==> src/rtl/ps2_pkg.sv <==
// ps2_pkg: shared frame-state encoding and scan-code prefix constants for the PS/2 receiver.
package ps2_pkg;
    typedef enum logic [1:0] {IDLE, DATA, PARITY, STOP} frame_state_e;
    localparam logic [7:0] SC_EXTENDED = 8'hE0;
    localparam logic [7:0] SC_BREAK    = 8'hF0;
endpackage

==> src/rtl/ps2_sync_edge.sv <==
// ps2_sync_edge: 2-flop synchroniser for an asynchronous pin plus falling-edge detect.
module ps2_sync_edge (
    input  logic clock,
    input  logic reset,
    input  logic pin_i,
    output logic level_o,
    output logic fall_o
);
    logic meta_q, sync_q, prev_q;
    always_ff @(posedge clock) begin
        if (!reset) begin
            meta_q <= 1'b1;
            sync_q <= 1'b1;
            prev_q <= 1'b1;
        end else begin
            meta_q <= pin_i;
            sync_q <= meta_q;
            prev_q <= sync_q;
        end
    end
    assign level_o = sync_q;
    assign fall_o  = prev_q & ~sync_q;
endmodule

==> src/rtl/ps2_keyboard_rx.sv <==
// ps2_keyboard_rx: PS/2 frame receiver that folds E0/F0 prefixes into one key event per scan code.
module ps2_keyboard_rx
    import ps2_pkg::*;
#(
    parameter int TIMEOUT_CYCLES = 10000,
    parameter bit FILTER_BREAK   = 1'b1
) (
    input  logic       clock,
    input  logic       reset,
    input  logic       ps2_clock_in,
    input  logic       ps2_data_in,
    output logic       ps2_key_pressed,
    output logic [7:0] ps2_out,
    output logic       ps2_extended,
    output logic       ps2_break,
    output logic       ps2_frame_err
);
    localparam int CW = $clog2(TIMEOUT_CYCLES + 1);
    localparam logic [CW-1:0] TMO = CW'(TIMEOUT_CYCLES);

    logic fall, data, unused_sync;
    logic clk_level, data_fall;
    frame_state_e state_q;
    logic [2:0] idx_q;
    logic [7:0] shift_q, byte_q;
    logic par_q, good_q, ext_q, brk_q;
    logic [CW-1:0] cnt_q, cnt_d;
    logic frame_ok_d;

    ps2_sync_edge u_clk (.clock(clock), .reset(reset), .pin_i(ps2_clock_in), .level_o(clk_level), .fall_o(fall));
    ps2_sync_edge u_dat (.clock(clock), .reset(reset), .pin_i(ps2_data_in), .level_o(data), .fall_o(data_fall));
    assign unused_sync = clk_level ^ data_fall;

    // Counter saturates at TMO so a stalled frame never wraps back past the abort point.
    assign cnt_d      = (state_q == IDLE || fall) ? '0 : (cnt_q == TMO) ? cnt_q : cnt_q + CW'(1);
    assign frame_ok_d = data && (^{shift_q, par_q});

    always_ff @(posedge clock) begin
        if (!reset) begin
            state_q         <= IDLE;
            idx_q           <= '0;
            shift_q         <= '0;
            par_q           <= 1'b0;
            cnt_q           <= '0;
            byte_q          <= '0;
            good_q          <= 1'b0;
            ext_q           <= 1'b0;
            brk_q           <= 1'b0;
            ps2_key_pressed <= 1'b0;
            ps2_out         <= '0;
            ps2_extended    <= 1'b0;
            ps2_break       <= 1'b0;
            ps2_frame_err   <= 1'b0;
        end else begin
            cnt_q           <= cnt_d;
            good_q          <= 1'b0;
            ps2_key_pressed <= 1'b0;
            ps2_frame_err   <= 1'b0;
            if (good_q) begin
                if (byte_q == SC_EXTENDED)
                    ext_q <= 1'b1;
                else if (byte_q == SC_BREAK)
                    brk_q <= 1'b1;
                else begin
                    ext_q <= 1'b0;
                    brk_q <= 1'b0;
                    if (!(brk_q && FILTER_BREAK)) begin
                        ps2_key_pressed <= 1'b1;
                        ps2_out         <= byte_q;
                        ps2_extended    <= ext_q;
                        ps2_break       <= brk_q;
                    end
                end
            end
            if (fall) begin
                case (state_q)
                    IDLE: begin
                        if (!data) state_q <= DATA;
                        idx_q <= '0;
                    end
                    DATA: begin
                        shift_q[idx_q] <= data;
                        idx_q          <= idx_q + 3'd1;
                        if (idx_q == 3'd7) state_q <= PARITY;
                    end
                    PARITY: begin
                        par_q   <= data;
                        state_q <= STOP;
                    end
                    STOP: begin
                        state_q <= IDLE;
                        byte_q  <= shift_q;
                        if (frame_ok_d)
                            good_q <= 1'b1;
                        else begin
                            ps2_frame_err <= 1'b1;
                            ext_q         <= 1'b0;
                            brk_q         <= 1'b0;
                        end
                    end
                endcase
            end else if (state_q != IDLE && cnt_q == TMO) begin
                state_q       <= IDLE;
                ps2_frame_err <= 1'b1;
                ext_q         <= 1'b0;
                brk_q         <= 1'b0;
            end
        end
    end
endmodule
==> config.mk <==
export PLATFORM = ihp-sg13g2
export DESIGN_NAME = ps2_keyboard_rx
export DESIGN_NICKNAME = d
export VERILOG_FILES = /design/src/rtl/ps2_pkg.sv /design/src/rtl/ps2_sync_edge.sv /design/src/rtl/ps2_keyboard_rx.sv
export SDC_FILE = /design/constraint.sdc
export NUM_CORES = 1
export LEC_CHECK = 0
export BUFFER_PORTS_ARGS = -buffer_cell sg13g2_buf_2
export CORE_MARGIN = 20
export CORE_UTILIZATION = 59
export DETAILED_ROUTE_END_ITERATION = 16
export PLACE_DENSITY = 0.84
export REMOVE_ABC_BUFFERS = 1
export SYNTH_ARGS = -nofsm -noshare
export SYNTH_HDL_FRONTEND = slang
export SYNTH_HIERARCHICAL = 1
export SYNTH_SLANG_ARGS = --single-unit
==> constraint.sdc <==
create_clock -name clock -period 1.4 [get_ports clock]
set_clock_uncertainty 0.1 [all_clocks]
set_input_delay 0.28 -clock clock [delete_from_list [all_inputs] [get_ports clock]]
set_output_delay 0.28 -clock clock [all_outputs]
set_load 0.05 [all_outputs]
==> impl_metrics.py, run 1 <==
metrics = {
    "route": {
        "top_layer": "Metal4",
        "drc_errors": 0,
        "via_count": 1790,
        "drt_iter0_markers": 66,
        "wl_metal4_um": 102,
        "dr.pass1.iters": 4,
        "wl_metal3_mm": 2.65,
        "via_per_inst": 5.16,
        "drt-metal2-wl_mm": 3.61,
        "wirelength_mm": 6.37,
        "wl_per_cell_um": 18.4,
        "ant_nets": 0,
    },
    "die": {
        "die_w_um": 130,
        "ios": 16,
        "n_tap_cell": 0,
        "coreArea_um2": 7800,
        "die_area_um2": 17000,
        "initial_utilization": 0.615,
        "rows": 23,
        "die_y_um": 130,
    },
    "clock_tree": {
        "cts_max_path_buffers": 2,
        "cts_buffers": 9,
        "clock-sinks": 55,
        "cts_tree": "built",
        "root_buffer": "buf_4",
        "clk_latency_ns": 0.23,
        "hold_buffers": 0,
        "clkSlewWorstSetupHoldPaths_ns": 0.05,
        "htree_levels": 3,
    },
    "worst_hold_path": {
        "hold_path_depth": 2,
        "min_to": "u_dat/meta_q$_SDFF_PN1_",
        "hold_start": "ps2_data_in",
        "hp-class": "in2reg",
    },
    "status": {
        "status": "completed",
    },
    "power": {
        "vdd_ir_drop_max_mv": 2.22,
        "power_density_nw_per_um2": 491,
        "p_leak_uw": 0.163,
    },
    "placed_design": {
        "dpl.hpwl_mm": 4.99,
        "place_inst": 336,
        "io_buffers": 14,
        "globalplace.congestion": 0.477,
    },
    "global_route": {
        "grt_max_degree": 9,
        "grt_pass1_wl_mm": 10.5,
        "grt_pass1_vias": 1791,
        "antenna_found_initial": 0,
        "grtUsageTotal": 0.0540,
        "grt_remaining_overflow": 0,
    },
    "timing": {
        "max_freq_mhz": 784,
        "worst_pin_slew_ns": 0.269,
        "relSlewSlack": 0.893,
        "hold_viol_final": 0,
        "drv_fanout": 0,
        "slew_viol_final": 0,
        "fin_crit_ns": 1.28,
        "fin_crit_sh": 0.911,
        "fin_tns_setup_ns": 0,
        "setup_viol": 0,
        "rsz0062_at_grt": "no",
    },
    "synthesis": {
        "avgSynthCellArea_um2": 18.3,
        "synthCells": 263,
        "synth_area_um2": 4800,
        "ys_warn_count": 5,
    },
    "finish": {
        "diodes": 0,
        "stdcell_count": 347,
        "final_nets": 352,
        "area_growth_pct": 15.0,
        "drive_gt1_frac": 0.0922,
    },
    "critical_path": {
        "arrival_ns": 1.26,
        "crit_fanout": 3,
        "crit_path_end_kind": "flip-flop",
        "reg2reg_slack_ns": 0.12,
        "crit_type": "reg2reg",
        "reg2reg_depth": 5,
        "crit_required_ns": 1.39,
        "crit_path_start_kind": "flip-flop",
        "r2r_end": "ext_q$_SDFF_PN0_",
        "crit-reg2reg-launch": "shift_q[3]$_SDFFE_PN0P_",
    },
    "flow_run": {
        "cap_violations": 0,
    },
}
## layer usage
layer | GRT usage | vias up
Metal2 | 0.144 | 736
Metal1 | - | 1033
Metal3 | 0.0802 | 21
Metal4 | 0 | 0
Metal5 | 0 | -
## through the flow
stage,instance area (µm²),util,setup slack (ns),power (µW),hold WS [ns]
global placement,5360,0.687,0.168,2190,0.154
CTS,5500,0.704,0.0805,2730,0.0993
global route,5520,0.708,0.0205,2780,0.0957
detailed placement,5360,0.687,0.0847,2190,0.164
finish,5520,0.708,0.125,2710,0.115
floorplan,5100,-,0.0314,2170,0.152
## state kept, by name, summed over array words and instances, names as in the netlist, 2 cells and up
signal / count
ps2_out: 8
idx_q: 3
byte_q: 8
state_q: 2
cnt_q: 14
shift_q: 8
## layout make-up
type                    count  area (µm²)
flip-flops and latches     55        2690
fillers                   373        2280
multi-input cells         185        1970
tie cells                  56         406
repair buffers             33         269
clock buffers               9         131
inverters                   8        43.5
clock inverters             1        5.44
## how the worst max path moves through the flow
stage	from	endpoint	slack [ns]	depth (start not counted)
3_3_place_gp	cnt_q[11]$_SDFFE_PP0N_	ext_q$_SDFF_PN0_	0.17	5
2_1_floorplan	u_clk/prev_q$_SDFF_PN1_	ps2_frame_err$_SDFF_PN0_	0.03	5
6_report	shift_q[3]$_SDFFE_PN0P_	ext_q$_SDFF_PN0_	0.12	5
5_1_grt	cnt_q[2]$_SDFFE_PP0N_	cnt_q[9]$_SDFFE_PP0N_	0.02	7
4_1_cts	cnt_q[11]$_SDFFE_PP0N_	ext_q$_SDFF_PN0_	0.08	5
3_5_place_dp	cnt_q[11]$_SDFFE_PP0N_	ext_q$_SDFF_PN0_	0.08	5
## power by group
group	switching [µW]	internal, µW
clock	311	239
combinational	37.7	10.8
sequential	2.67	2110
## worst max-delay path, stage by stage, from the launching register on
cell,delay (ns)
dfrbpq_1,0.22
xnor2_1,0.12
xnor2_1,0.11
xnor2_1,0.21
mux2_1,0.22
nor4_1,0.16
## cells in the final DEF (no fill, tap or decap), types with 8 or more instances in the layout
cell type,count
mux2_1,18
xor2_1,8
dfrbpq_1,55
a21oi_1,20
and2_1,21
nor2_1,19
nand2_1,22
buf_1,17
nand2b_1,17
xnor2_1,12
buf_2,16
buf_4,9
tiehi,55
inv_1,9
## what timing repair did
action | 4_1_cts | 5_1_grt
setup buffers | 0 | 1
resized for setup | 0 | 2
hold endpoints to repair | 0 | 0
setup endpoints to repair | 0 | 7
No activity file was read; power rests on OpenSTA's default activity.
==> inputs of run 2 (changes only) <==
CELL_PAD_IN_SITES_DETAIL_PLACEMENT = 0   (was default)
CELL_PAD_IN_SITES_GLOBAL_PLACEMENT = 1   (was default)
CORE_UTILIZATION = 49   (was 59)
REMOVE_ABC_BUFFERS = default   (was 1)
clock period = 1.3 ns   (was 1.4 ns; I/O delays follow)
==> impl_metrics.py, run 2 (same netlist as run 1, synthesis figures left out) <==
metrics = {
    "placed_design": {
        "io_buffers": 14,
        "placed_cell_area_um2": 5440,
        "preCtsSetupSlack_ns": -0.00437,
        "place_inst": 345,
        "globalplace.congestion": 0.469,
        "dpl.hpwl_mm": 5.06,
    },
    "flow_run": {
        "cap_violations": 0,
    },
    "die": {
        "initial_utilization": 0.516,
        "die_w_um": 139,
        "coreArea_um2": 9300,
        "n_tap_cell": 0,
        "rows": 25,
        "die_y_um": 139,
        "ios": 16,
        "die_area_um2": 19300,
    },
    "route": {
        "via_count": 1840,
        "wl_metal4_um": 55,
        "ant_nets": 0,
        "wl_per_cell_um": 18.1,
        "drc_errors": 0,
        "dr.pass1.iters": 4,
        "wirelength_mm": 6.53,
        "drt-metal2-wl_mm": 3.48,
        "drt_iter0_markers": 71,
        "wl_metal3_mm": 2.99,
        "via_per_inst": 5.10,
    },
    "timing": {
        "worst_slack_ns": 0.0278,
        "timing.hold.ws_ns": 0.0858,
        "hold_viol_final": 0,
        "max_freq_mhz": 786,
        "worst_pin_slew_ns": 0.253,
        "fin_crit_ns": 1.27,
        "relSlewSlack": 0.899,
        "setup_viol": 0,
        "slew_viol_final": 0,
        "fin_tns_setup_ns": 0,
        "drv_fanout": 0,
        "fin_crit_sh": 0.979,
        "rsz0062_at_grt": "yes",
    },
    "power": {
        "power_density_nw_per_um2": 515,
        "p_leak_uw": 0.246,
        "vdd_ir_drop_max_mv": 9.39,
    },
    "global_route": {
        "grt_util_metal4": 0,
        "grt_pass1_wl_mm": 10.8,
        "grt_pass1_vias": 1938,
        "antenna_found_initial": 0,
        "grt_remaining_overflow": 0,
        "grt-busiest-layer": "Metal2",
        "grtUsageTotal": 0.0484,
        "use_metal3": 0.0816,
        "grt_max_degree": 9,
        "metal2_usage": 0.116,
    },
    "critical_path": {
        "crit_fanout": 3,
        "path_delay_family": "simple AND/OR/NAND/NOR gates",
        "path_buf_inv": 2,
        "reg2reg_depth": 7,
        "cpMaxStageDelayCell": "dfrbpq_1",
        "r2r_end": "cnt_q[10]$_SDFFE_PP0N_",
        "crit_top_cell": "buf_1",
        "crit_chain": "nand4_1 -> nor4_2 -> buf_1 -> buf_1 -> nand3_1 -> xor2_1 -> nor2_1",
        "crit_type": "reg2reg",
        "critPathMaxStageDelay_ns": 0.20,
        "crit_path_start_kind": "flip-flop",
        "crit_cells": 7,
        "arrival_ns": 1.28,
        "reg2reg_slack_ns": 0.03,
        "crit_required_ns": 1.31,
        "crit-reg2reg-launch": "cnt_q[0]$_SDFFE_PP0N_",
        "crit_path_end_kind": "flip-flop",
    },
    "finish": {
        "largest_register": "cnt_q",
        "final_nets": 366,
        "final_cell_mix": "tiehi (55), dfrbpq_1 (53), buf_1 (29)",
        "final_common_cell": "tiehi",
        "multiInputGateArea_um2": 1990,
        "area_growth_pct": 18.1,
        "stdcell_count": 361,
        "fill_cells": 509,
        "drive_gt1_frac": 0.105,
        "final_area_um2": 5670,
        "regArea_um2": 2700,
        "largest_reg_flops": 14,
        "diodes": 0,
    },
    "clock_tree": {
        "clock-sinks": 55,
        "clk_latency_ns": 0.23,
        "hold_buffers": 0,
        "root_buffer": "buf_4",
        "cts_buffers": 9,
        "clkSlewWorstSetupHoldPaths_ns": 0.05,
        "cts_max_path_buffers": 2,
        "cts_tree": "built",
        "htree_levels": 3,
    },
    "worst_hold_path": {
        "hold_path_depth": 2,
        "min_to": "u_clk/meta_q$_SDFF_PN1_",
        "hp-class": "in2reg",
        "hold_start": "ps2_clock_in",
    },
    "status": {
        "status": "completed",
    },
}
run 2: cell types whose count changed in the layout (fill, tap and decap cells not counted):
| cell | delta |
|---|---|
| buf_1 | +12 |
| buf_4 | +1 |
| buf_8 | +1 |
| dfrbpq_1 | -2 |
| dfrbpq_2 | +2 |
| nor2_1 | -1 |
| nor2_2 | +1 |
| nor3_1 | +1 |
| nor3_2 | -1 |
| nor4_1 | -2 |
| nor4_2 | +2 |
run 2: worst max-delay path by stage:
stage	from	end	slack, ns
floorplan	cnt_q[0]$_SDFFE_PP0N_	cnt_q[13]$_SDFFE_PP0N_	0.02
global placement	cnt_q[2]$_SDFFE_PP0N_	ext_q$_SDFF_PN0_	0.06
detailed placement	cnt_q[2]$_SDFFE_PP0N_	brk_q$_SDFF_PN0_	-0.004
CTS	cnt_q[2]$_SDFFE_PP0N_	state_q[1]$_SDFFE_PN0P_	0.007
global route	cnt_q[0]$_SDFFE_PP0N_	cnt_q[10]$_SDFFE_PP0N_	-0.08
finish	cnt_q[0]$_SDFFE_PP0N_	cnt_q[10]$_SDFFE_PP0N_	0.03
run 2: routing by layer:
metal / up-vias / part of all wire
Metal1: 1061 / -
Metal2: 767 / 0.53
Metal3: 12 / 0.46
Metal4: 0 / 0.0084
Metal5: - / 0
run 2: area by class of cell:
class | instances | area share
tie | 56 | 0.0717
clock buffer | 9 | 0.0230
inverter | 8 | 0.00768
timing repair buffer | 47 | 0.0694
multi-input combinational | 185 | 0.351
sequential | 55 | 0.476
clock inverter | 1 | 0.000960
run 2: power by group:
| group | internal (µW) | switching [µW] |
|---|---|---|
| logic | 11.6 | 40.1 |
| clock network | 258 | 337 |
| registers | 2270 | 3.03 |
run 2: repair_timing:
action / CTS / global route
setup endpoints to repair: 3 / 16
gates resized for setup: 1 / 6
setup buffers: 0 / 6
pin swaps: 1 / 9
run 2: through the flow:
step,util,total power [µW]
4_1_cts,0.601,2940
5_1_grt,0.610,3000
6_report,0.610,2920
3_5_place_dp,0.585,2360
2_1_floorplan,-,2340
3_3_place_gp,0.585,2360
==> inputs of run 3 (changes only) <==
CORE_ASPECT_RATIO = 1.25   (was default)
CORE_MARGIN = default   (was 20)
==> impl_metrics.py, run 3 (same netlist as run 1, synthesis figures left out) <==
metrics = {
    "clock_tree": {
        "cts_buffers": 9,
        "root_buffer": "buf_4",
        "cts_tree": "built",
        "clock-sinks": 55,
        "clkSlewWorstSetupHoldPaths_ns": 0.05,
        "cts_max_path_buffers": 2,
        "hold_buffers": 0,
        "clk_latency_ns": 0.24,
        "htree_levels": 3,
    },
    "placed_design": {
        "placed_cell_area_um2": 5450,
        "dpl.hpwl_mm": 5.01,
        "globalplace.congestion": 0.459,
        "io_buffers": 14,
    },
    "route": {
        "wl_per_cell_um": 18.3,
        "drc_errors": 0,
        "wl_metal4_um": 51,
        "via_per_inst": 5.14,
        "via_count": 1861,
        "drt-metal2-wl_mm": 4.18,
        "ant_nets": 0,
        "wirelength_mm": 6.61,
        "dr.pass1.iters": 4,
        "drt_iter0_markers": 126,
        "wl_metal3_mm": 2.38,
    },
    "finish": {
        "final_area_um2": 5690,
        "drive_gt1_frac": 0.116,
        "largest_reg_flops": 14,
        "diodes": 0,
        "regArea_um2": 2700,
        "fill_cells": 491,
        "final_common_cell": "tiehi",
        "area_growth_pct": 18.4,
        "multiInputGateArea_um2": 2000,
        "final_nets": 367,
        "largest_register": "cnt_q",
        "final_cell_mix": "tiehi (55), dfrbpq_1 (53), buf_1 (27)",
    },
    "critical_path": {
        "crit_path_end_kind": "flip-flop",
        "crit_type": "reg2reg",
        "crit_fanout": 3,
        "crit_path_start_kind": "flip-flop",
        "crit_required_ns": 1.31,
        "arrival_ns": 1.21,
    },
    "die": {
        "die_y_um": 146,
        "ios": 16,
        "die_area_um2": 18000,
        "rows": 28,
        "initial_utilization": 0.517,
        "coreArea_um2": 9300,
        "n_tap_cell": 0,
        "die_w_um": 124,
    },
    "timing": {
        "hold_viol_final": 0,
        "drv_fanout": 0,
        "setup_viol": 0,
        "fin_crit_sh": 0.927,
        "rsz0062_at_grt": "yes",
        "relSlewSlack": 0.902,
        "worst_pin_slew_ns": 0.245,
        "fin_crit_ns": 1.21,
        "slew_viol_final": 0,
        "max_freq_mhz": 830,
    },
    "worst_hold_path": {
        "hp-class": "in2reg",
    },
    "global_route": {
        "grt_pass1_wl_mm": 10.9,
        "antenna_found_initial": 0,
        "grt_max_degree": 9,
        "grt_remaining_overflow": 0,
        "grt_pass1_vias": 1813,
        "grtUsageTotal": 0.0534,
    },
    "power": {
        "vdd_ir_drop_max_mv": 3.46,
        "power_density_nw_per_um2": 515,
        "p_total_uw": 2930,
        "p_leak_uw": 0.247,
    },
    "flow_run": {
        "cap_violations": 0,
    },
    "status": {
        "status": "completed",
    },
}
[run 3: changes by cell type in the layout (fill, tap and decap cells not counted), sizes merged]
cell  change
buf       +1
[run 3: report_power, final]
part / internal, µW / switching (µW) / total [µW]
clock network: 257 / 340 / 598
logic: 12.0 / 41.7 / 53.7
registers: 2270 / 2.66 / 2270
[run 3: metrics by stage]
stage	hold WS [ns]	TNS [ns]	util	setup slack (ns)	std cells
detailed placement	0.156	0	0.586	0.0161	346
floorplan	0.152	0	-	0.0192	315
global placement	0.154	0	0.586	0.0458	346
global route	0.0667	-0.107	0.612	-0.0387	362
finish	0.0838	0	0.612	0.0948	362
CTS	0.0736	0	0.602	0.0236	356
[run 3: per-layer routing]
layer,GRT usage,vias up,part of all wire
Metal3,0.0694,18,0.36
Metal2,0.156,778,0.63
Metal1,-,1065,-
Metal4,0,0,0.0077
Metal5,0,-,0
[run 3: worst paths after layout]
check	from	to	slack [ns]	depth (start not counted)
worst max-delay path	shift_q[3]$_SDFFE_PN0P_	brk_q$_SDFF_PN0_	0.09	5
worst min-delay path	ps2_data_in	u_dat/meta_q$_SDFF_PN1_	0.08	2
worst max register to register	shift_q[3]$_SDFFE_PN0P_	brk_q$_SDFF_PN0_	0.09	5
worst min register to register	u_clk/meta_q$_SDFF_PN1_	u_clk/level_o$_SDFF_PN1_	0.17	1
[run 3: critical path, stage by stage, from the launching register on]
cell      delay, ns
dfrbpq_2       0.20
xnor2_1        0.11
xnor2_1        0.13
xnor2_1        0.18
mux2_1         0.23
nor4_2         0.13
[run 3: cell type report]
type	instances	share of cell area
multi-input combinational	185	0.353
clock inverter	1	0.000957
timing repair buffer	48	0.0699
clock buffer	9	0.0230
tie	56	0.0715
sequential	55	0.474
inverter	8	0.00766
[run 3: repair_timing]
action	CTS	global route
resized for setup	1	8
endpoints found under the setup margin	2	18
pin swaps	0	11
setup buffers	0	6
